$ cat src/rtl/fp_mul_arbiter_if.sv
// Bundle of the request, multiplier and response signals of fp_mul_arbiter.
// slave: the arbiter's view. master: the environment's view (requesters,
// multiplier and response consumer).
interface fp_mul_arbiter_if;
    logic        req0_valid;
    logic        req1_valid;
    logic        req0_ready;
    logic        req1_ready;
    logic [31:0] req0_x;
    logic [31:0] req0_y;
    logic [31:0] req1_x;
    logic [31:0] req1_y;
    logic [2:0]  req0_rmode;
    logic [2:0]  req1_rmode;

    logic [31:0] mul_x;
    logic [31:0] mul_y;
    logic [2:0]  mul_rmode;
    logic [31:0] mul_z;
    logic        mul_ovrf;
    logic        mul_udrf;

    logic        rsp_valid;
    logic        rsp_ready;
    logic        rsp_id;
    logic [31:0] rsp_z;
    logic        rsp_ovrf;
    logic        rsp_udrf;

    logic        flags_clr;
    logic        sticky_ovrf;
    logic        sticky_udrf;
    logic        busy;

    modport slave (
        input  req0_valid, req1_valid, req0_x, req0_y, req1_x, req1_y,
        input  req0_rmode, req1_rmode,
        output req0_ready, req1_ready,
        output mul_x, mul_y, mul_rmode,
        input  mul_z, mul_ovrf, mul_udrf,
        output rsp_valid, rsp_id, rsp_z, rsp_ovrf, rsp_udrf,
        input  rsp_ready, flags_clr,
        output sticky_ovrf, sticky_udrf, busy
    );

    modport master (
        output req0_valid, req1_valid, req0_x, req0_y, req1_x, req1_y,
        output req0_rmode, req1_rmode,
        input  req0_ready, req1_ready,
        input  mul_x, mul_y, mul_rmode,
        output mul_z, mul_ovrf, mul_udrf,
        input  rsp_valid, rsp_id, rsp_z, rsp_ovrf, rsp_udrf,
        output rsp_ready, flags_clr,
        input  sticky_ovrf, sticky_udrf, busy
    );
endinterface

$ cat src/rtl/fp_mul_arbiter.sv
// Two-requester arbiter in front of a combinational fp multiplier.
// Grant -> operands registered (EXEC) -> result registered (HOLD) -> handshake.
// A new grant may coincide with the HOLD handshake, giving one op every 2 cycles.
module fp_mul_arbiter #(
    parameter bit RR_EN = 1'b1
) (
    input logic               clk,
    input logic               rst_n,
    fp_mul_arbiter_if.slave   arb_io
);

    typedef enum logic [1:0] {StIdle, StExec, StHold} state_e;

    state_e      state_q;
    logic        rr_q;
    logic [31:0] op_x_q;
    logic [31:0] op_y_q;
    logic [2:0]  op_rmode_q;
    logic        op_id_q;
    logic        rsp_id_q;
    logic [31:0] rsp_z_q;
    logic        rsp_ovrf_q;
    logic        rsp_udrf_q;
    logic        sticky_ovrf_q;
    logic        sticky_udrf_q;
    logic        sticky_ovrf_d;
    logic        sticky_udrf_d;

    logic        accept;
    logic        sel;
    logic        grant;

    // Requester selection and grant; rst_n gating keeps ready low during reset.
    always_comb begin
        accept = (state_q == StIdle) || ((state_q == StHold) && arb_io.rsp_ready);
        if (arb_io.req0_valid && arb_io.req1_valid) begin
            sel = RR_EN ? rr_q : 1'b0;
        end else begin
            sel = arb_io.req1_valid;
        end
        grant = rst_n && accept && (arb_io.req0_valid || arb_io.req1_valid);
    end

    // Sticky flags: clear first, then OR in the capture so a coincident set wins.
    always_comb begin
        sticky_ovrf_d = arb_io.flags_clr ? 1'b0 : sticky_ovrf_q;
        sticky_udrf_d = arb_io.flags_clr ? 1'b0 : sticky_udrf_q;
        if (state_q == StExec) begin
            sticky_ovrf_d = sticky_ovrf_d | arb_io.mul_ovrf;
            sticky_udrf_d = sticky_udrf_d | arb_io.mul_udrf;
        end
    end

    // Control FSM with operand, response and flag registers.
    always_ff @(posedge clk or negedge rst_n) begin
        if (!rst_n) begin
            state_q       <= StIdle;
            rr_q          <= 1'b0;
            op_x_q        <= '0;
            op_y_q        <= '0;
            op_rmode_q    <= '0;
            op_id_q       <= 1'b0;
            rsp_id_q      <= 1'b0;
            rsp_z_q       <= '0;
            rsp_ovrf_q    <= 1'b0;
            rsp_udrf_q    <= 1'b0;
            sticky_ovrf_q <= 1'b0;
            sticky_udrf_q <= 1'b0;
        end else begin
            sticky_ovrf_q <= sticky_ovrf_d;
            sticky_udrf_q <= sticky_udrf_d;
            if (grant) begin
                op_x_q     <= sel ? arb_io.req1_x : arb_io.req0_x;
                op_y_q     <= sel ? arb_io.req1_y : arb_io.req0_y;
                op_rmode_q <= sel ? arb_io.req1_rmode : arb_io.req0_rmode;
                op_id_q    <= sel;
                rr_q       <= ~sel;
            end
            unique case (state_q)
                StIdle: begin
                    if (grant) state_q <= StExec;
                end
                StExec: begin
                    rsp_id_q   <= op_id_q;
                    rsp_z_q    <= arb_io.mul_z;
                    rsp_ovrf_q <= arb_io.mul_ovrf;
                    rsp_udrf_q <= arb_io.mul_udrf;
                    state_q    <= StHold;
                end
                StHold: begin
                    if (arb_io.rsp_ready) state_q <= grant ? StExec : StIdle;
                end
                default: state_q <= StIdle;
            endcase
        end
    end

    assign arb_io.req0_ready  = grant && !sel;
    assign arb_io.req1_ready  = grant && sel;
    assign arb_io.mul_x       = op_x_q;
    assign arb_io.mul_y       = op_y_q;
    assign arb_io.mul_rmode   = op_rmode_q;
    assign arb_io.rsp_valid   = (state_q == StHold);
    assign arb_io.rsp_id      = rsp_id_q;
    assign arb_io.rsp_z       = rsp_z_q;
    assign arb_io.rsp_ovrf    = rsp_ovrf_q;
    assign arb_io.rsp_udrf    = rsp_udrf_q;
    assign arb_io.sticky_ovrf = sticky_ovrf_q;
    assign arb_io.sticky_udrf = sticky_udrf_q;
    assign arb_io.busy        = (state_q != StIdle);

endmodule

$ cat src/flat_wrapper.sv
// flat-port wrapper written by rule: the top's interface ports become plain ports
module fp_mul_arbiter_flat 
#(
    parameter bit RR_EN = 1'b1
)
  (clk, rst_n, arb_io_req0_valid, arb_io_req1_valid, arb_io_req0_x, arb_io_req0_y, arb_io_req1_x, arb_io_req1_y, arb_io_req0_rmode, arb_io_req1_rmode, arb_io_req0_ready, arb_io_req1_ready, arb_io_mul_x, arb_io_mul_y, arb_io_mul_rmode, arb_io_mul_z, arb_io_mul_ovrf, arb_io_mul_udrf, arb_io_rsp_valid, arb_io_rsp_id, arb_io_rsp_z, arb_io_rsp_ovrf, arb_io_rsp_udrf, arb_io_rsp_ready, arb_io_flags_clr, arb_io_sticky_ovrf, arb_io_sticky_udrf, arb_io_busy);
  fp_mul_arbiter_if arb_io_i ();
  input logic clk;
  input logic rst_n;
  input wire logic [$bits(arb_io_i.req0_valid)-1:0] arb_io_req0_valid;
  input wire logic [$bits(arb_io_i.req1_valid)-1:0] arb_io_req1_valid;
  input wire logic [$bits(arb_io_i.req0_x)-1:0] arb_io_req0_x;
  input wire logic [$bits(arb_io_i.req0_y)-1:0] arb_io_req0_y;
  input wire logic [$bits(arb_io_i.req1_x)-1:0] arb_io_req1_x;
  input wire logic [$bits(arb_io_i.req1_y)-1:0] arb_io_req1_y;
  input wire logic [$bits(arb_io_i.req0_rmode)-1:0] arb_io_req0_rmode;
  input wire logic [$bits(arb_io_i.req1_rmode)-1:0] arb_io_req1_rmode;
  output wire logic [$bits(arb_io_i.req0_ready)-1:0] arb_io_req0_ready;
  output wire logic [$bits(arb_io_i.req1_ready)-1:0] arb_io_req1_ready;
  output wire logic [$bits(arb_io_i.mul_x)-1:0] arb_io_mul_x;
  output wire logic [$bits(arb_io_i.mul_y)-1:0] arb_io_mul_y;
  output wire logic [$bits(arb_io_i.mul_rmode)-1:0] arb_io_mul_rmode;
  input wire logic [$bits(arb_io_i.mul_z)-1:0] arb_io_mul_z;
  input wire logic [$bits(arb_io_i.mul_ovrf)-1:0] arb_io_mul_ovrf;
  input wire logic [$bits(arb_io_i.mul_udrf)-1:0] arb_io_mul_udrf;
  output wire logic [$bits(arb_io_i.rsp_valid)-1:0] arb_io_rsp_valid;
  output wire logic [$bits(arb_io_i.rsp_id)-1:0] arb_io_rsp_id;
  output wire logic [$bits(arb_io_i.rsp_z)-1:0] arb_io_rsp_z;
  output wire logic [$bits(arb_io_i.rsp_ovrf)-1:0] arb_io_rsp_ovrf;
  output wire logic [$bits(arb_io_i.rsp_udrf)-1:0] arb_io_rsp_udrf;
  input wire logic [$bits(arb_io_i.rsp_ready)-1:0] arb_io_rsp_ready;
  input wire logic [$bits(arb_io_i.flags_clr)-1:0] arb_io_flags_clr;
  output wire logic [$bits(arb_io_i.sticky_ovrf)-1:0] arb_io_sticky_ovrf;
  output wire logic [$bits(arb_io_i.sticky_udrf)-1:0] arb_io_sticky_udrf;
  output wire logic [$bits(arb_io_i.busy)-1:0] arb_io_busy;
  assign arb_io_i.req0_valid = arb_io_req0_valid;
  assign arb_io_i.req1_valid = arb_io_req1_valid;
  assign arb_io_i.req0_x = arb_io_req0_x;
  assign arb_io_i.req0_y = arb_io_req0_y;
  assign arb_io_i.req1_x = arb_io_req1_x;
  assign arb_io_i.req1_y = arb_io_req1_y;
  assign arb_io_i.req0_rmode = arb_io_req0_rmode;
  assign arb_io_i.req1_rmode = arb_io_req1_rmode;
  assign arb_io_req0_ready = arb_io_i.req0_ready;
  assign arb_io_req1_ready = arb_io_i.req1_ready;
  assign arb_io_mul_x = arb_io_i.mul_x;
  assign arb_io_mul_y = arb_io_i.mul_y;
  assign arb_io_mul_rmode = arb_io_i.mul_rmode;
  assign arb_io_i.mul_z = arb_io_mul_z;
  assign arb_io_i.mul_ovrf = arb_io_mul_ovrf;
  assign arb_io_i.mul_udrf = arb_io_mul_udrf;
  assign arb_io_rsp_valid = arb_io_i.rsp_valid;
  assign arb_io_rsp_id = arb_io_i.rsp_id;
  assign arb_io_rsp_z = arb_io_i.rsp_z;
  assign arb_io_rsp_ovrf = arb_io_i.rsp_ovrf;
  assign arb_io_rsp_udrf = arb_io_i.rsp_udrf;
  assign arb_io_i.rsp_ready = arb_io_rsp_ready;
  assign arb_io_i.flags_clr = arb_io_flags_clr;
  assign arb_io_sticky_ovrf = arb_io_i.sticky_ovrf;
  assign arb_io_sticky_udrf = arb_io_i.sticky_udrf;
  assign arb_io_busy = arb_io_i.busy;
  fp_mul_arbiter #(.RR_EN(RR_EN)) u_core (.clk(clk), .rst_n(rst_n), .arb_io(arb_io_i));
endmodule
$ cat config.mk
export PLATFORM = ihp-sg13g2
export DESIGN_NAME = fp_mul_arbiter_flat
export DESIGN_NICKNAME = d
export VERILOG_FILES = /design/src/rtl/fp_mul_arbiter_if.sv /design/src/rtl/fp_mul_arbiter.sv /design/src/flat_wrapper.sv
export SDC_FILE = /design/constraint.sdc
export NUM_CORES = 1
export LEC_CHECK = 0
export BUFFER_PORTS_ARGS = -buffer_cell sg13g2_buf_2
export CORE_UTILIZATION = 30
export DETAILED_ROUTE_END_ITERATION = 16
export PLACE_DENSITY = 0.63
export SLEW_MARGIN = 20
export SYNTH_ARGS = -nofsm -noshare
export SYNTH_HDL_FRONTEND = slang
export SYNTH_SLANG_ARGS = --single-unit
$ cat constraint.sdc
create_clock -name clk -period 1.2 [get_ports clk]
set_input_delay 0.06 -clock clk [delete_from_list [all_inputs] [get_ports clk]]
set_output_delay 0.06 -clock clk [all_outputs]
set_load 0.01 [all_outputs]
$ cat ihp-sg13g2_excerpts/config.mk
# Some lines of ihp-sg13g2/config.mk
# The design's config.mk overrides what is set with ?=.
export DONT_USE_CELLS += \
sg13g2_lgcp_1 \
sg13g2_sighold \
sg13g2_slgcp_1 \
sg13g2_dfrbp_2
export IO_PLACER_V ?= Metal2
export IO_PLACER_H ?= Metal3
export CORE_MARGIN ?= 17.5
export PLACE_DENSITY ?= 0.65
export MIN_ROUTING_LAYER    ?= Metal2
export MAX_ROUTING_LAYER    ?= Metal5
$ cat ihp-sg13g2_excerpts/tech.lef
# Some lines of ihp-sg13g2/lef/sg13g2_tech.lef
LAYER Metal1
  TYPE ROUTING ;
  DIRECTION HORIZONTAL ;
  PITCH 0.42 ;
  WIDTH 0.16 ;
END Metal1
LAYER Metal2
  TYPE ROUTING ;
  DIRECTION VERTICAL ;
  PITCH 0.48 ;
  WIDTH 0.20 ;
END Metal2
LAYER Metal3
  TYPE ROUTING ;
  DIRECTION HORIZONTAL ;
  PITCH 0.42 ;
  WIDTH 0.20 ;
END Metal3
LAYER Metal4
  TYPE ROUTING ;
  DIRECTION VERTICAL ;
  PITCH 0.48 ;
  WIDTH 0.20 ;
END Metal4
LAYER Metal5
  TYPE ROUTING ;
  DIRECTION HORIZONTAL ;
  PITCH 0.42 ;
  WIDTH 0.20 ;
END Metal5
# Some lines of ihp-sg13g2/lef/sg13g2_stdcell.lef
SITE CoreSite
  CLASS CORE ;
  SIZE 0.48 BY 3.78 ;
END CoreSite
$ cat ihp-sg13g2_excerpts/setRC.tcl
# Some lines of ihp-sg13g2/setRC.tcl
# kohm/um and pF/um, for estimates until the routed wires are extracted.
set_layer_rc -layer Metal2 -resistance 2.53519E-03 -capacitance 1.69121E-04
set_layer_rc -layer Metal3 -resistance 1.54329E-03 -capacitance 1.82832E-04
set_layer_rc -layer Metal4 -resistance 6.31424E-04 -capacitance 1.66454E-04
set_layer_rc -layer Metal5 -resistance 6.84051E-04 -capacitance 8.57431E-05
set_wire_rc -signal -resistance 2.07259E-03 -capacitance 1.73072E-04
set_wire_rc -clock -resistance 2.48603E-03 -capacitance 1.44812E-04
$ cat ihp-sg13g2_excerpts/cells.lib
/* An excerpt, not the whole library; the values are those that the flow read. It holds, for a
   selection of cell families, the type with the most instances after synthesis (run 1). Some cells
   of the worst setup path after layout (run 1) are included. Some of that path's arcs have their
   delay table, with only the index points near the path's slews and loads. Other cells, attributes
   and tables are omitted. */
/* ihp-sg13g2/lib/sg13g2_stdcell_typ_1p20V_25C.lib */
library (sg13g2_stdcell_typ_1p20V_25C) {
  delay_model : table_lookup;
  capacitive_load_unit (1,pf);
  leakage_power_unit : "1pW";
  time_unit : "1ns";
  voltage_unit : "1V";
  nom_temperature : 25;
  nom_voltage : 1.2;
  operating_conditions (sg13g2_stdcell_typ_1p20V_25C) {
    process : 1;
    temperature : 25;
    voltage : 1.2;
  }
  lu_table_template (TIMING_DELAY_7x7ds1) {
    variable_1 : input_net_transition;
    variable_2 : total_output_net_capacitance;
  }
  cell (sg13g2_buf_4) {
    area : 14.5152;
    pin (X) {
      direction : "output";
      function : "A";
      timing () {
        related_pin : "A";
        timing_sense : positive_unate;
        timing_type : combinational;
        cell_fall (TIMING_DELAY_7x7ds1) {
          index_1 ("0.0186, 0.0966, 0.174");
          index_2 ("0.001, 0.0936, 0.156");
          values ( \
            "0.0624446, 0.126646, 0.162059", \
            "0.0998451, 0.165055, 0.200625", \
            "0.124525, 0.191821, 0.227359" \
          );
        }
      }
    }
    pin (A) {
      direction : "input";
      capacitance : 0.00370215;
      rise_capacitance : 0.0038592;
      fall_capacitance : 0.00354511;
    }
  }
  cell (sg13g2_dfrbpq_1) {
    area : 48.9888;
    cell_leakage_power : 510.516;
    pin (Q) {
      direction : "output";
      function : "IQ";
    }
    pin (CLK) {
      direction : "input";
      capacitance : 0.00276968;
      rise_capacitance : 0.00296935;
      fall_capacitance : 0.00253673;
    }
    pin (D) {
      direction : "input";
      capacitance : 0.00141962;
      rise_capacitance : 0.00140953;
      fall_capacitance : 0.00142972;
    }
    pin (RESET_B) {
      direction : "input";
      capacitance : 0.00508666;
      rise_capacitance : 0.00509659;
      fall_capacitance : 0.00507838;
    }
    ff (IQ,IQN) {
      clear : "RESET_B'";
      clocked_on : "CLK";
      next_state : "D";
    }
  }
  cell (sg13g2_dfrbpq_2) {
    area : 50.8032;
    pin (Q) {
      direction : "output";
      function : "IQ";
      timing () {
        related_pin : "CLK";
        timing_sense : non_unate;
        timing_type : rising_edge;
        cell_fall (TIMING_DELAY_7x7ds1) {
          index_1 ("0.0186, 0.0966, 0.174");
          index_2 ("0.001, 0.0468, 0.078");
          values ( \
            "0.166796, 0.229169, 0.264228", \
            "0.204373, 0.266674, 0.301771", \
            "0.229688, 0.291984, 0.327085" \
          );
        }
      }
    }
    pin (CLK) {
      direction : "input";
      capacitance : 0.00277906;
      rise_capacitance : 0.00297907;
      fall_capacitance : 0.00254571;
    }
    pin (D) {
      direction : "input";
      capacitance : 0.00142328;
      rise_capacitance : 0.00141333;
      fall_capacitance : 0.00143324;
    }
    pin (RESET_B) {
      direction : "input";
      capacitance : 0.00513072;
      rise_capacitance : 0.00514108;
      fall_capacitance : 0.00512209;
    }
    ff (IQ,IQN) {
      clear : "RESET_B'";
      clocked_on : "CLK";
      next_state : "D";
    }
  }
  cell (sg13g2_inv_1) {
    area : 5.4432;
    cell_leakage_power : 63.0032;
    pin (Y) {
      direction : "output";
      function : "!(A)";
    }
    pin (A) {
      direction : "input";
      capacitance : 0.00286745;
      rise_capacitance : 0.0029192;
      fall_capacitance : 0.00281571;
    }
  }
  cell (sg13g2_nand3_1) {
    area : 9.072;
    pin (Y) {
      direction : "output";
      function : "!(A*B*C)";
      timing () {
        related_pin : "B";
        timing_sense : negative_unate;
        timing_type : combinational;
        cell_fall (TIMING_DELAY_7x7ds1) {
          index_1 ("0.0186, 0.0966");
          index_2 ("0.001, 0.0234, 0.039");
          values ( \
            "0.0533148, 0.188643, 0.281644", \
            "0.0793009, 0.223065, 0.316535" \
          );
        }
      }
    }
    pin (A) {
      direction : "input";
      capacitance : 0.00287977;
      rise_capacitance : 0.00291574;
      fall_capacitance : 0.0028438;
    }
    pin (B) {
      direction : "input";
      capacitance : 0.00300949;
      rise_capacitance : 0.00311491;
      fall_capacitance : 0.00290407;
    }
    pin (C) {
      direction : "input";
      capacitance : 0.00297917;
      rise_capacitance : 0.00310025;
      fall_capacitance : 0.00285809;
    }
  }
  cell (sg13g2_nand3b_1) {
    area : 12.7008;
    cell_leakage_power : 134.524;
    pin (Y) {
      direction : "output";
      function : "!(!A_N*B*C)";
    }
    pin (A_N) {
      direction : "input";
      capacitance : 0.00222256;
      rise_capacitance : 0.00225252;
      fall_capacitance : 0.00219259;
    }
    pin (B) {
      direction : "input";
      capacitance : 0.00297309;
      rise_capacitance : 0.00307879;
      fall_capacitance : 0.00286738;
    }
    pin (C) {
      direction : "input";
      capacitance : 0.00298984;
      rise_capacitance : 0.00311115;
      fall_capacitance : 0.00286853;
    }
  }
  cell (sg13g2_nor2b_2) {
    area : 12.7008;
    pin (Y) {
      direction : "output";
      function : "!(A+!B_N)";
      timing () {
        related_pin : "A";
        timing_sense : negative_unate;
        timing_type : combinational;
        cell_rise (TIMING_DELAY_7x7ds1) {
          index_1 ("0.0186, 0.0966, 0.174");
          index_2 ("0.001, 0.0468, 0.078");
          values ( \
            "0.0307219, 0.166918, 0.257092", \
            "0.0513053, 0.202243, 0.292557", \
            "0.0617032, 0.235822, 0.327424" \
          );
        }
      }
    }
    pin (A) {
      direction : "input";
      capacitance : 0.00567165;
      rise_capacitance : 0.00582798;
      fall_capacitance : 0.00551533;
    }
    pin (B_N) {
      direction : "input";
      capacitance : 0.00268047;
      rise_capacitance : 0.00272502;
      fall_capacitance : 0.00263592;
    }
  }
  cell (sg13g2_o21ai_1) {
    area : 9.072;
    cell_leakage_power : 126.64;
    pin (Y) {
      direction : "output";
      function : "!((A1+A2)*B1)";
    }
    pin (A1) {
      direction : "input";
      capacitance : 0.00337155;
      rise_capacitance : 0.00346418;
      fall_capacitance : 0.00327892;
    }
    pin (A2) {
      direction : "input";
      capacitance : 0.0033406;
      rise_capacitance : 0.00352754;
      fall_capacitance : 0.00315366;
    }
    pin (B1) {
      direction : "input";
      capacitance : 0.00320963;
      rise_capacitance : 0.00329962;
      fall_capacitance : 0.00311964;
    }
  }
}
== Word level (Yosys, flattened, before mapping) ==
Index checks and enable logic that the tools add are counted.
Storage, ports and cells
  bits in registers: 108
  latch bits: 0
  bits in writable memories: 0
  bits in read-only memories: 0
  input bits: 174
  output and inout port bits: 108
  logic and storage cells: 43
  memories kept: 0
Operators by class
  $add $sub $neg: 0
  multipliers: 0
  divide/modulo/power cells: 0
  $lt $le $gt $ge: 0
  equality and inequality tests: 4
  shifts and indexed selects: 0
  multiplexer cells: 12
  bitwise gates (word level): 3
  reduce and logical (&&, ||, !) cells: 12
Operators with widths (count)
  $mux W32: 2
  $logic_and A1 B1 Y1: 6
  $mux W1: 6
  $pmux W2 S3: 1
  $mux W2: 2
  $ne A2 B1 Y1 const B: 2
  $mux W3: 1
  $eq A2 B1 Y1 const B: 1
  $eq A2 B2 Y1 const B: 1
  $logic_not A2 Y1: 1
  $logic_or A1 B1 Y1: 2
  $or A1 B1 Y1: 2
  $reduce_and A2 Y1: 1
  $reduce_bool A2 Y1: 1
  $logic_not A1 Y1: 1
  $not A1 Y1: 1

== Logic depth before layout (Yosys ltp) ==
Gate-level depths: netlist (run 1).
  depth in word-level cells: 8
  depth in mapped cells: 8
  depth with buffers taken out: 4

== Least setup slack after synthesis (run 1) ==
Ideal clock, no wire load.
  kind: register to register
  start: register u_core.state_q[0]
  end: register u_core.rsp_z_q[15] (netlist: u_core.arb_io.rsp_z[15])
  setup time: 0.122 ns
  data arrival time: 0.735 ns
  path slack: 0.343 ns
  cell stages (with the launch flop): 5
  path buffers: 2
  period minus slack after synthesis: 0.857 ns
  cells stage by stage: dfrbpq_1 -> nor2b_1 -> buf_2 -> buf_8 -> mux2_1
On the way
  cells in the longest elaborated chain, start to end: 1
Ends and longest elaborated chain
  start: declaration: RTL line fp_mul_arbiter.sv:14  | state_e state_q;
  start signal: assignment: RTL line fp_mul_arbiter.sv:57  | state_q <= StIdle;
  start signal: assignment: RTL line fp_mul_arbiter.sv:81  | if (grant) state_q <= StExec;
  start signal: assignment: RTL line fp_mul_arbiter.sv:88  | state_q <= StHold;
  $eq A2 B1 Y1: RTL line fp_mul_arbiter.sv:79  | unique case (state_q)
  end signal: assignment: RTL line fp_mul_arbiter.sv:85  | rsp_z_q <= arb_io.mul_z;
  end: declaration: RTL line fp_mul_arbiter.sv:21  | logic [31:0] rsp_z_q;
No other way between the ends.
A chain may end at the register's enable or synchronous reset.

== Worst setup path after layout (run 1) ==
  start: register u_core.state_q[0]
  end: output arb_io_req0_ready
On the way
  cells in the longest elaborated chain, start to end: 6
  elaborated cells on any way between the ends: 7
  those cells by class: eq/ne (1); reduce/logical (6)
Ends and longest elaborated chain
  $eq A2 B2 Y1: RTL line fp_mul_arbiter.sv:35  | accept = (state_q == StIdle) || ((state_q == StHold) && arb_io.rsp_ready);
  $logic_and A1 B1 Y1: RTL line fp_mul_arbiter.sv:35
  $logic_or A1 B1 Y1 *: RTL line fp_mul_arbiter.sv:35
  $logic_and A1 B1 Y1 * (2 in a row): RTL line fp_mul_arbiter.sv:41  | grant = rst_n && accept && (arb_io.req0_valid || arb_io.req1_valid);
  $logic_and A1 B1 Y1 *: RTL line fp_mul_arbiter.sv:98  | assign arb_io.req0_ready = grant && !sel;
  end: declaration: RTL line flat_wrapper.sv:18  | output wire logic [$bits(arb_io_i.req0_ready)-1:0] arb_io_req0_ready;
Every way passes the cells marked *; elsewhere a longest branch is shown, timed or not.

== The excerpt's cells in the synthesized netlist (run 1) ==
Instances and area
  dfrbpq_1: count 108, area of all instances 5290.8 um^2
  inv_1: count 75, area of all instances 408.2 um^2
  o21ai_1: count 73, area of all instances 662.3 um^2
  nand3b_1: count 67, area of all instances 851.0 um^2
  buf_4: count 8, area of all instances 116.1 um^2
  nand3_1: count 1, area of all instances 9.1 um^2
  other types (14): count 149, area of all instances 1884.4 um^2
  total: count 481, area of all instances 9221.9 um^2

== Cell delays on the worst setup path of the routed design (run 1) ==
Loads are pin plus wire capacitance. Wire resistance can move a delay away from a plain table lookup.
Start of the path
  kind: register to output
  launch clock arrival: 0.2954 ns
Arc by arc
  dfrbpq_2: arc CLK to Q, transitions rise to fall, wire delay to the input 0.0000 ns, slew at the input 0.0307 ns, fanout 3, output load 0.0137 pF, cell delay 0.1899 ns
  nor2b_2: arc A to Y, transitions fall to rise, wire delay to the input 0.0001 ns, slew at the input 0.0342 ns, fanout 2, output load 0.0104 pF, cell delay 0.0635 ns
  nand3_1: arc B to Y, transitions rise to fall, wire delay to the input 0.0001 ns, slew at the input 0.0609 ns, fanout 2, output load 0.0121 pF, cell delay 0.1368 ns
  buf_8: arc A to X, transitions fall to fall, wire delay to the input 0.0001 ns, slew at the input 0.1238 ns, fanout 4, output load 0.0232 pF, cell delay 0.1168 ns
  buf_4: arc A to X, transitions fall to fall, wire delay to the input 0.0006 ns, slew at the input 0.0278 ns, fanout 8, output load 0.0382 pF, cell delay 0.0926 ns
  nor2b_1: arc A to Y, transitions fall to rise, wire delay to the input 0.0003 ns, slew at the input 0.0426 ns, fanout 1, output load 0.0055 pF, cell delay 0.0696 ns
  buf_2: arc A to X, transitions rise to rise, wire delay to the input 0.0001 ns, slew at the input 0.0653 ns, fanout 1, output load 0.0135 pF, cell delay 0.0978 ns
End of the path
  data arrival time: 1.0638 ns
  data required time: 1.1400 ns
  path slack: 0.0762 ns

==> results of run 1 <==
worst max-delay path: cells and delay by family (launching register included):
kind | cells | cell delay (ps)
and+or+nand+nor | 3 | 270
buffers and inverters | 3 | 310
DFF | 1 | 190
power groups by stage:
stage	Combinational [mW]	Sequential (mW)	Clock [mW]
after floorplan	1.01	6.64	0
after global placement	2.56	6.47	0
after detailed placement	2.57	6.47	0
after CTS	2.75	6.45	3.13
after global routing	3.00	6.53	3.24
final	2.75	6.46	3.05
worst min-delay path by stage:
stage	startpoint	to	slack, ps	depth (start not counted)
2_1_floorplan	arb_io_flags_clr	u_core.arb_io.sticky_ovrf$_DFF_PN0_	140	1
3_3_place_gp	arb_io_flags_clr	u_core.arb_io.sticky_ovrf$_DFF_PN0_	210	2
3_5_place_dp	arb_io_flags_clr	u_core.arb_io.sticky_udrf$_DFF_PN0_	220	2
4_1_cts	arb_io_req1_x[23]	u_core.arb_io.mul_x[23]$_DFFE_PN0P_	0.7	3
5_1_grt	arb_io_req1_y[3]	u_core.arb_io.mul_y[3]$_DFFE_PN0P_	10	3
6_report	arb_io_req1_y[28]	u_core.arb_io.mul_y[28]$_DFFE_PN0P_	10	3
cells by family after synthesis:
group	after synthesis	share of synthesized area
buffers and inverters	118	0.104
muxes	33	0.0649
AOI/OAI and AO/OA	142	0.153
DFF	108	0.574
and+or+nand+nor	80	0.105
layout by cell type (no fill, tap or decap), drive strengths merged:
cell         instances
a21o                 1
a21oi                1
a22oi               67
and2                 1
buf                399
dfrbpq             108
dlygate4sd3         82
inv                 79
mux2                33
nand2                3
nand2b               1
nand3                1
nand3b              67
nor2                 1
nor2b                4
o21ai               73
or2                  2
stage by stage:
| step | hold slack, ps | utilization | total power, mW | worst slack, ps |
|---|---|---|---|---|
| finish | 10.6 | 0.469 | 12.3 | 76.2 |
| CTS | 0.745 | 0.467 | 12.3 | 7.54 |
| global route | 10.4 | 0.469 | 12.8 | -4.71 |
| global placement | 214 | 0.395 | 9.02 | 113 |
| floorplan | 141 | - | 7.65 | 343 |
| detailed placement | 217 | 0.396 | 9.05 | 77.2 |
cell usage after synthesis:
cell type	instances
dfrbpq_1	108
inv_1	75
o21ai_1	73
a22oi_1	67
nand3b_1	67
mux2_1	33
buf_2	20
buf_1	9
buf_4	8
buf_8	4
nor2b_1	4
nand2_1	3
buf_16	2
or2_1	2
a21o_1	1
a21oi_1	1
and2_1	1
nand2b_1	1
nand3_1	1
nor2_2	1
routing by layer:
metal,global-route usage,part of all wire,up-vias
Metal1,-,-,2639
Metal2,0.205,0.54,2270
Metal3,0.130,0.45,88
Metal4,0,0.017,0
Metal5,0,0,-
what timing repair did:
action | CTS | global route
setup buffers | 6 | 3
resized for setup | 4 | 9
endpoints found under the setup margin | 2 | 3
gates cloned | 0 | 0
pin swaps | 2 | 3
hold buffers | 82 | 0
endpoints found under the hold margin | 83 | 0
flip-flops by register name, summed over array words and instances (netlist names):
register,flops
u_core.arb_io.rsp_udrf,1
u_core.arb_io.mul_x,32
u_core.arb_io.sticky_udrf,1
u_core.rr_q,1
u_core.arb_io.rsp_ovrf,1
u_core.arb_io.rsp_id,1
u_core.arb_io.sticky_ovrf,1
u_core.op_id_q,1
u_core.arb_io.mul_y,32
u_core.state_q,2
u_core.arb_io.rsp_z,32
u_core.arb_io.mul_rmode,3
layout make-up:
cell class	count	area share
sequential	108	0.372
timing repair buffer	464	0.336
multi-input combinational	255	0.209
clock buffer	17	0.0526
inverter	75	0.0287
clock inverter	4	0.00153
==> results.txt, run 1 <==
----------------------------------------------------
[Placed design]
  Placed wire-length estimate after detailed placement ... 21100 um
  RePlAce Congestion ... 0.617
  Placed cell count ... 811
  Buffers on Ports ... 281
  Placement Cell Area ... 0.0120 mm^2

[Run]
  Max_cap viols ... 0

[Routing]
  Number of vias in the routed layout ... 4997
  Residual antenna-violating net count after detailed routing ... 0
  Wire length after detailed routing ... 27700 um
  Number of detailed-routing iterations run before antenna repair ... 4
  Routed wire length on Metal3 ... 12300 um
  Routed length per placed instance ... 30.0 um
  Number of DRC markers after the initial detailed-route iteration ... 237
  Via-to-Cell Ratio ... 5.41
  Metal4 layer wire length in the routed design ... 473 um
  Post-route Metal2 wirelength ... 14900 um
  DRC violations left ... 0

[Cells and area]
  Filler cell count in the final layout ... 1780
  Layout Area Growth over Synthesis ... 54.4%
  # diodes ... 0
  Proportion of layout cells with a drive suffix above 1 ... 0.359
  Final cell count without fillers ... 923
  Fin area ... 0.0142 mm^2
  Sequential standard cell area ... 0.00529 mm^2
  Area used by multi-input combinational logic ... 0.00298 mm^2
  Net count, final ... 1095

[Floorplanning]
  Core Area ... 0.0304 mm^2
  Cell Rows ... 46
  Effective utilization at floorplan ... 0.304
  Vert. Die Dim ... 210 um
  Die outline area ... 0.0442 mm^2
  Top-level I/O count ... 282
  Floorplan die width ... 210 um
  Taps Inserted ... 0

[Clocking]
  TritonCTS buffer count ... 17
  H-Tree Level Count ... 4
  Clock tree sinks ... 108
  Max Root-Sink Buffers ... 2
  TritonCTS clock tree ... built
  Insertion delay to the later sink of the worst-skew pair ... 300 ps
  Cell at the root of the clock tree ... buf_8
  Clock transition at path regs ... 30 ps

[Setup path]
  Cells traversed along the worst timing path ... nor2b_2 > nand3_1 > buf_8 > buf_4 > nor2b_1 > buf_2
  Arrival time of data at the critical path endpoint ... 1060 ps
  RR Endpoint ... u_core.arb_io.mul_y[2]$_DFFE_PN0P_
  CP startpoint kind ... flip-flop
  Reg-to-reg slack, setup ... 100 ps
  Cell with the largest stage delay on the worst path ... dfrbpq_2
  Start point of the critical path ... u_core.state_q[0]$_DFFE_PN0P_
  Cells on worst reg2reg path ... 7
  Capturing element type of the critical path ... output pin
  Critical path endpoint ... arb_io_req0_ready
  Biggest cell delay along the critical path ... 190 ps
  Max FO, Critical Path ... 8
  Worst EP required ... 1140 ps
  Launching point of the worst reg2reg path ... u_core.rr_q$_DFFE_PN0P_
  Start-to-end type of the worst setup path ... flip-flop to output pin

[STA]
  Unrepaired setup endpoints after global routing ... true
  Slew HR ... 0.907
  Max Slew Vio Count ... 0
  TNS Setup ... 0 ps
  Number of max-fanout violations in the final report ... 1
  Final critical delay including setup and external delays ... 1120 ps
  Actual slew at the worst max-slew pin ... 232 ps
  Hold Fails Final Rpt ... 0
  Ratio of final minimum period to clock period ... 0.937
  Final setup viols ... 0
  Highest achievable clock rate ... 890 MHz
  Worst-case clock skew ... 4.22 ps

[Global route]
  Vias in the first global route ... 5317
  Global-route wire length before repair ... 40200 um
  Overall global routing resource usage ... 0.0819
  Number of antenna violations at the first check in global routing ... 0
  Residual overflow from global routing ... 0
  Pin count of the biggest net entering global routing ... 17

[Power]
  Switching power share of the total ... 0.219
  Net switching component of the power ... 2.69 mW
  Worst VDD drop ... 15.4 mV
  Portion of total power attributed to the clock network ... 0.249
  Areal power density over the cells ... 861 mW/mm^2
  Reported leakage power ... 1130 nW
  Portion of total power attributed to combinational logic ... 0.224
  Sequential group share of total power ... 0.527
  P_int ... 9.57 mW

[Yosys]
  Register bit total from synthesis ... 108
  Share of the synthesized area in the top cell type ... 0.574
  Synthesized area ... 0.00922 mm^2
  Distinct cells, synth ... 20
  Synthesized netlist net count ... 655
  Most area-hungry cell type in the Yosys netlist ... dfrbpq_1
  Sequential element share of the synthesized area ... 0.574
  Synth Warn # ... 1
  Post-Syn Instances ... 481
  Per-instance average area after synthesis ... 19.2 um^2
  Largest cells by area after synthesis ... dfrbpq_1 57%, nand3b_1 9.2%, a22oi_1 7.9%, o21ai_1 7.2%, mux2_1 6.5%

[Outcome]
  Failing checks ... max-fanout violations
  Outcome ... finished with violations

[Hold path]
  Type of the most critical hold path ... primary input to flip-flop

----------------------------------------------------
Note: power is estimated with default switching activity, not from simulation.
==> run 2, diff against run 1 <==
BUFFER_PORTS_ARGS = unset   (was -buffer_cell sg13g2_buf_2)
DONT_BUFFER_PORTS = 1   (was unset)
PLACE_DENSITY = 0.52   (was 0.63)
==> run 2 against run 1 <==
Against the previous run: combinational power shrank 42%; die area is the same; worst setup slack worse by 49 ps; the run ends with negative hold slack, max-fanout violations unresolved; non-clock buffer count is 265 lower; largest power group unchanged; final cell count shrank 29%; critical path type is now flip-flop to flip-flop; maximum frequency down 4.2%; sequential power rose by 6.7%; cell area shrank 13%.
==> results.txt, run 2 (same netlist as run 1, synthesis figures left out) <==
----------------------------------------------------
[Outcome]
  Outcome ... finished with violations
  Failing checks ... negative hold slack, max-fanout violations

[Routing]
  Post-route Metal2 wirelength ... 13400 um
  Routed length per placed instance ... 40.7 um
  DRC violations left ... 0
  Metal4 layer wire length in the routed design ... 1050 um
  Wire length after detailed routing ... 26800 um
  Via-to-Cell Ratio ... 6.82
  Number of DRC markers after the initial detailed-route iteration ... 292
  Number of vias in the routed layout ... 4488
  Residual antenna-violating net count after detailed routing ... 0
  Number of detailed-routing iterations run before antenna repair ... 4
  Routed wire length on Metal3 ... 12300 um

[Setup path]
  Start-to-end type of the worst setup path ... flip-flop to flip-flop
  RR Endpoint ... u_core.arb_io.mul_x[14]$_DFFE_PN0P_
  Dominant cell type by count on the critical path ... o21ai_1
  Worst EP required ... 1380 ps
  Cells traversed along the worst timing path ... o21ai_1 > buf_2 > o21ai_1 > dlygate4sd3_1 > a22oi_1
  Reg-to-reg slack, setup ... 30 ps
  Capturing element type of the critical path ... flip-flop
  Critical path's top delay family ... buffers and inverters
  Arrival time of data at the critical path endpoint ... 1350 ps
  Number of buffers and inverters on the critical path ... 2
  Biggest cell delay along the critical path ... 390 ps
  Cells on worst reg2reg path ... 5
  Max FO, Critical Path ... 8
  Cell with the largest stage delay on the worst path ... dlygate4sd3_1
  Launching point of the worst reg2reg path ... u_core.rr_q$_DFFE_PN0P_
  CP startpoint kind ... flip-flop

[Power]
  Total chip power ... 11.6 mW
  Worst VDD drop ... 11.7 mV
  Reported leakage power ... 1250 nW
  Areal power density over the cells ... 933 mW/mm^2

[Clocking]
  Cell at the root of the clock tree ... buf_8
  TritonCTS clock tree ... built
  TritonCTS buffer count ... 17
  H-Tree Level Count ... 4
  Insertion delay to the later sink of the worst-skew pair ... 300 ps
  Clock tree sinks ... 108
  Clock transition at path regs ... 30 ps
  Max Root-Sink Buffers ... 2

[Placed design]
  Placed wire-length estimate after detailed placement ... 17500 um
  RePlAce Congestion ... 0.608
  Buffers on Ports ... 0

[STA]
  Highest achievable clock rate ... 852 MHz
  Slew HR ... 0.928
  Final setup viols ... 0
  Worst hold slack ... -13.7 ps
  Final critical delay including setup and external delays ... 1170 ps
  Number of max-fanout violations in the final report ... 4
  Hold Fails Final Rpt ... 25
  Max Slew Vio Count ... 0
  Actual slew at the worst max-slew pin ... 181 ps
  Worst-case clock skew ... 7.45 ps
  Ratio of final minimum period to clock period ... 0.978

[Floorplanning]
  Cell Rows ... 46
  Core Area ... 0.0304 mm^2
  Die outline area ... 0.0442 mm^2
  Top-level I/O count ... 282
  Effective utilization at floorplan ... 0.304
  Vert. Die Dim ... 210 um
  Taps Inserted ... 0
  Floorplan die width ... 210 um

[Cells and area]
  Post-layout utilization of the core ... 0.408
  Proportion of layout cells with a drive suffix above 1 ... 0.0699
  Net count, final ... 830
  Area used by multi-input combinational logic ... 0.00299 mm^2
  Filler cell count in the final layout ... 1749
  Sequential standard cell area ... 0.00529 mm^2
  Most frequent cells in the layout ... 137 x dlygate4sd3_1, 107 x dfrbpq_1, 79 x inv_1
  Layout Area Growth over Synthesis ... 34.3%
  # diodes ... 0
  Commonest non-fill, non-tap cell in the layout ... dlygate4sd3_1

[Global route]
  Vias in the first global route ... 4217
  Global-route wire length before repair ... 35500 um
  Pin count of the biggest net entering global routing ... 110
  Residual overflow from global routing ... 0
  Number of antenna violations at the first check in global routing ... 0
  Overall global routing resource usage ... 0.0733

[Hold path]
  Type of the most critical hold path ... primary input to async pin

[Run]
  Max_cap viols ... 0

----------------------------------------------------
## run 2: how the worst max path moves through the flow
| stage | startpoint | endpoint | slack [ps] | depth (start not counted) |
|---|---|---|---|---|
| floorplan | u_core.state_q[0]$_DFFE_PN0P_ | u_core.arb_io.rsp_z[15]$_DFFE_PN0P_ | 340 | 4 |
| global placement | rst_n | u_core.arb_io.mul_y[24]$_DFFE_PN0P_ | 110 | 5 |
| detailed placement | u_core.rr_q$_DFFE_PN0P_ | u_core.arb_io.mul_y[4]$_DFFE_PN0P_ | 90 | 7 |
| CTS | u_core.state_q[0]$_DFFE_PN0P_ | arb_io_req0_ready | 6 | 5 |
| global route | u_core.state_q[0]$_DFFE_PN0P_ | arb_io_req0_ready | -5 | 6 |
| finish | u_core.rr_q$_DFFE_PN0P_ | u_core.arb_io.mul_x[14]$_DFFE_PN0P_ | 30 | 5 |
## run 2: layer usage
metal   track usage  share of wire
Metal2        0.178           0.50
Metal3        0.121           0.46
Metal4            0          0.039
Metal5            0              0
## run 2: cell type report
class	instances	share of cell area
inverters	75	0.0330
flip-flops and latches	108	0.427
repair buffers	199	0.236
multi-input cells	255	0.241
clock inverters	4	0.00176
clock buffers	17	0.0605
## run 2: per-stage QoR
step	cell area, um^2	setup TNS [ps]	instances	setup slack [ps]	hold slack [ps]
after floorplan	9220	0	481	343	141
after global placement	9150	0	493	114	146
after detailed placement	9150	0	493	91.4	147
after CTS	11600	0	619	6.05	-130
after global routing	12400	-4.53	658	-4.53	0.289
final	12400	0	658	26.8	-13.7
## run 2: timing repair
item                                   4_1_cts  5_1_grt
hold buffers                               104       36
setup endpoints to repair                    2       10
endpoints found under the hold margin      187       71
setup buffers                                1        4
pin swaps                                    1        2
resized for setup                            5       13
## run 2: worst register-to-register path, stage delays in order, from the launching register on
cell and delay, ps:
dfrbpq_1 190, o21ai_1 120, buf_2 180, o21ai_1 80
dlygate4sd3_1 390, a22oi_1 80
## run 2: report_power, final
part / total (mW) / switching (mW) / internal [mW]
clock network: 3.06 / 1.05 / 2.01
logic: 1.60 / 0.714 / 0.888
registers: 6.89 / 0.764 / 6.13
==> run 3, diff against run 2 <==
PLACE_DENSITY = 0.53   (was 0.52)
clock period = 1.06 ns   (was 1.2 ns; I/O delays follow)
==> run 3 against run 2 <==
Against the previous run: the run ends with negative hold slack, max-fanout violations, negative setup slack unresolved; critical path depth increased by 1; clock power increased by 13%; register-to-register slack got worse by 40 ps; largest power group unchanged.
==> results.txt, run 3 (same netlist as run 1, synthesis figures left out) <==
----------------------------------------------------
[Outcome]
  Outcome ... finished with violations
  Failing checks ... negative hold slack, max-fanout violations, negative setup slack

[Floorplanning]
  Cell Rows ... 46
  Taps Inserted ... 0
  Die outline area ... 0.0442 mm^2
  Top-level I/O count ... 282
  Vert. Die Dim ... 210 um
  Core Area ... 0.0304 mm^2
  Floorplan die width ... 210 um
  Effective utilization at floorplan ... 0.304

[Global route]
  Overall global routing resource usage ... 0.0733
  Vias in the first global route ... 4296
  Number of antenna violations at the first check in global routing ... 0
  Global-route wire length before repair ... 35500 um
  Residual overflow from global routing ... 0
  Pin count of the biggest net entering global routing ... 110

[Routing]
  Routed length per placed instance ... 39.8 um
  Number of vias in the routed layout ... 4514
  Number of detailed-routing iterations run before antenna repair ... 4
  Residual antenna-violating net count after detailed routing ... 0
  Wire length after detailed routing ... 26700 um
  Number of DRC markers after the initial detailed-route iteration ... 263
  Via-to-Cell Ratio ... 6.72
  DRC violations left ... 0

[Cells and area]
  # diodes ... 0
  Sequential standard cell area ... 0.00530 mm^2
  Area used by multi-input combinational logic ... 0.00299 mm^2
  Fin area ... 0.0128 mm^2
  Commonest non-fill, non-tap cell in the layout ... dlygate4sd3_1
  Layout Area Growth over Synthesis ... 39.1%
  Net count, final ... 844
  Most frequent cells in the layout ... 154 x dlygate4sd3_1, 105 x dfrbpq_1, 79 x inv_1
  Filler cell count in the final layout ... 1710
  Proportion of layout cells with a drive suffix above 1 ... 0.0952

[STA]
  Highest achievable clock rate ... 932 MHz
  Max Slew Vio Count ... 0
  Hold Fails Final Rpt ... 118
  Number of max-fanout violations in the final report ... 2
  Worst hold slack ... -118 ps
  Worst-case clock skew ... 2.63 ps
  Final setup viols ... 4
  Ratio of final minimum period to clock period ... 1.01
  Final critical delay including setup and external delays ... 1070 ps
  Worst Setup Slack, final ... -12.4 ps
  Unrepaired setup endpoints after global routing ... true
  Slew HR ... 0.874
  Actual slew at the worst max-slew pin ... 315 ps
  TNS Setup ... -27.3 ps

[Run]
  Max_cap viols ... 0

[Power]
  Areal power density over the cells ... 1030 mW/mm^2
  Total chip power ... 13.2 mW
  Worst VDD drop ... 30.3 mV
  Reported leakage power ... 1230 nW

[Setup path]
  Capturing element type of the critical path ... output pin
  Max FO, Critical Path ... 4
  Worst EP required ... 1010 ps
  Cells on worst reg2reg path ... 5
  Start-to-end type of the worst setup path ... flip-flop to output pin
  CP startpoint kind ... flip-flop
  Arrival time of data at the critical path endpoint ... 1020 ps

[Clocking]
  H-Tree Level Count ... 4
  Clock transition at path regs ... 30 ps
  Cell at the root of the clock tree ... buf_8
  Clock tree sinks ... 108
  TritonCTS buffer count ... 17
  Insertion delay to the later sink of the worst-skew pair ... 300 ps
  Max Root-Sink Buffers ... 2
  TritonCTS clock tree ... built

[Placed design]
  RePlAce Congestion ... 0.623
  Placed wire-length estimate after detailed placement ... 17900 um
  Buffers on Ports ... 0
  Placement Cell Area ... 0.00927 mm^2

[Hold path]
  Type of the most critical hold path ... primary input to async pin

----------------------------------------------------
[run 3: critical path, cell delays in order, from the launching register on]
cell and delay, ps:
dfrbpq_2 190, nand2b_1 50, nand3_1 120, buf_8 110, buf_16 70, nor2_2 80, buf_8 100
[run 3: layout make-up]
class                           count  share of cell area
Timing Repair Buffer              213               0.263
Sequential cell                   108               0.413
Clock buffer                       17              0.0584
Clock inverter                      4             0.00170
Multi-Input combinational cell    255               0.233
Inverter                           75              0.0318
[run 3: path summary, 6_finish.rpt]
path,startpoint,end,slack (ps)
worst max-delay path,u_core.state_q[1]$_DFFE_PN0P_,arb_io_req1_ready,-10
max in group asynchronous,rst_n,u_core.arb_io.rsp_z[12]$_DFFE_PN0P_,510
worst min register to register,u_core.rr_q$_DFFE_PN0P_,u_core.rr_q$_DFFE_PN0P_,310
worst max register to register,u_core.state_q[0]$_DFFE_PN0P_,u_core.arb_io.rsp_z[7]$_DFFE_PN0P_,-10
worst min-delay path,rst_n,u_core.arb_io.mul_x[19]$_DFFE_PN0P_,-120
min in group clk,arb_io_req0_valid,u_core.arb_io.mul_x[9]$_DFFE_PN0P_,-20
[run 3: metrics by stage]
stage | hold WS, ps | worst slack, ps | cells | util
final | -118 | -12.4 | 672 | 0.422
after global routing | -64.0 | -98.7 | 672 | 0.422
after global placement | 139 | 50.0 | 490 | 0.305
after floorplan | 134 | 203 | 481 | -
after CTS | -114 | -29.3 | 622 | 0.392
after detailed placement | 138 | 33.5 | 490 | 0.305
[run 3: repair_timing]
item,CTS,global route
hold endpoints to repair,183,57
hold buffers,104,50
setup buffers,7,0
setup endpoints to repair,2,77
gates resized for setup,19,18
pin swaps,3,8
[run 3: power breakdown]
group | total [mW] | switching [mW] | internal [mW]
Clock | 3.45 | 1.18 | 2.27
Sequential | 7.82 | 0.873 | 6.94
Combinational | 1.91 | 0.778 | 1.13
[run 3: metal layers]
| metal | share of wire | global-route usage | routed length [um] |
|---|---|---|---|
| Metal4 | 0.048 | 0.00210 | 1290 |
| Metal2 | 0.50 | 0.177 | 13500 |
| Metal3 | 0.45 | 0.120 | 12000 |
| Metal5 | 0 | 0 | 0 |
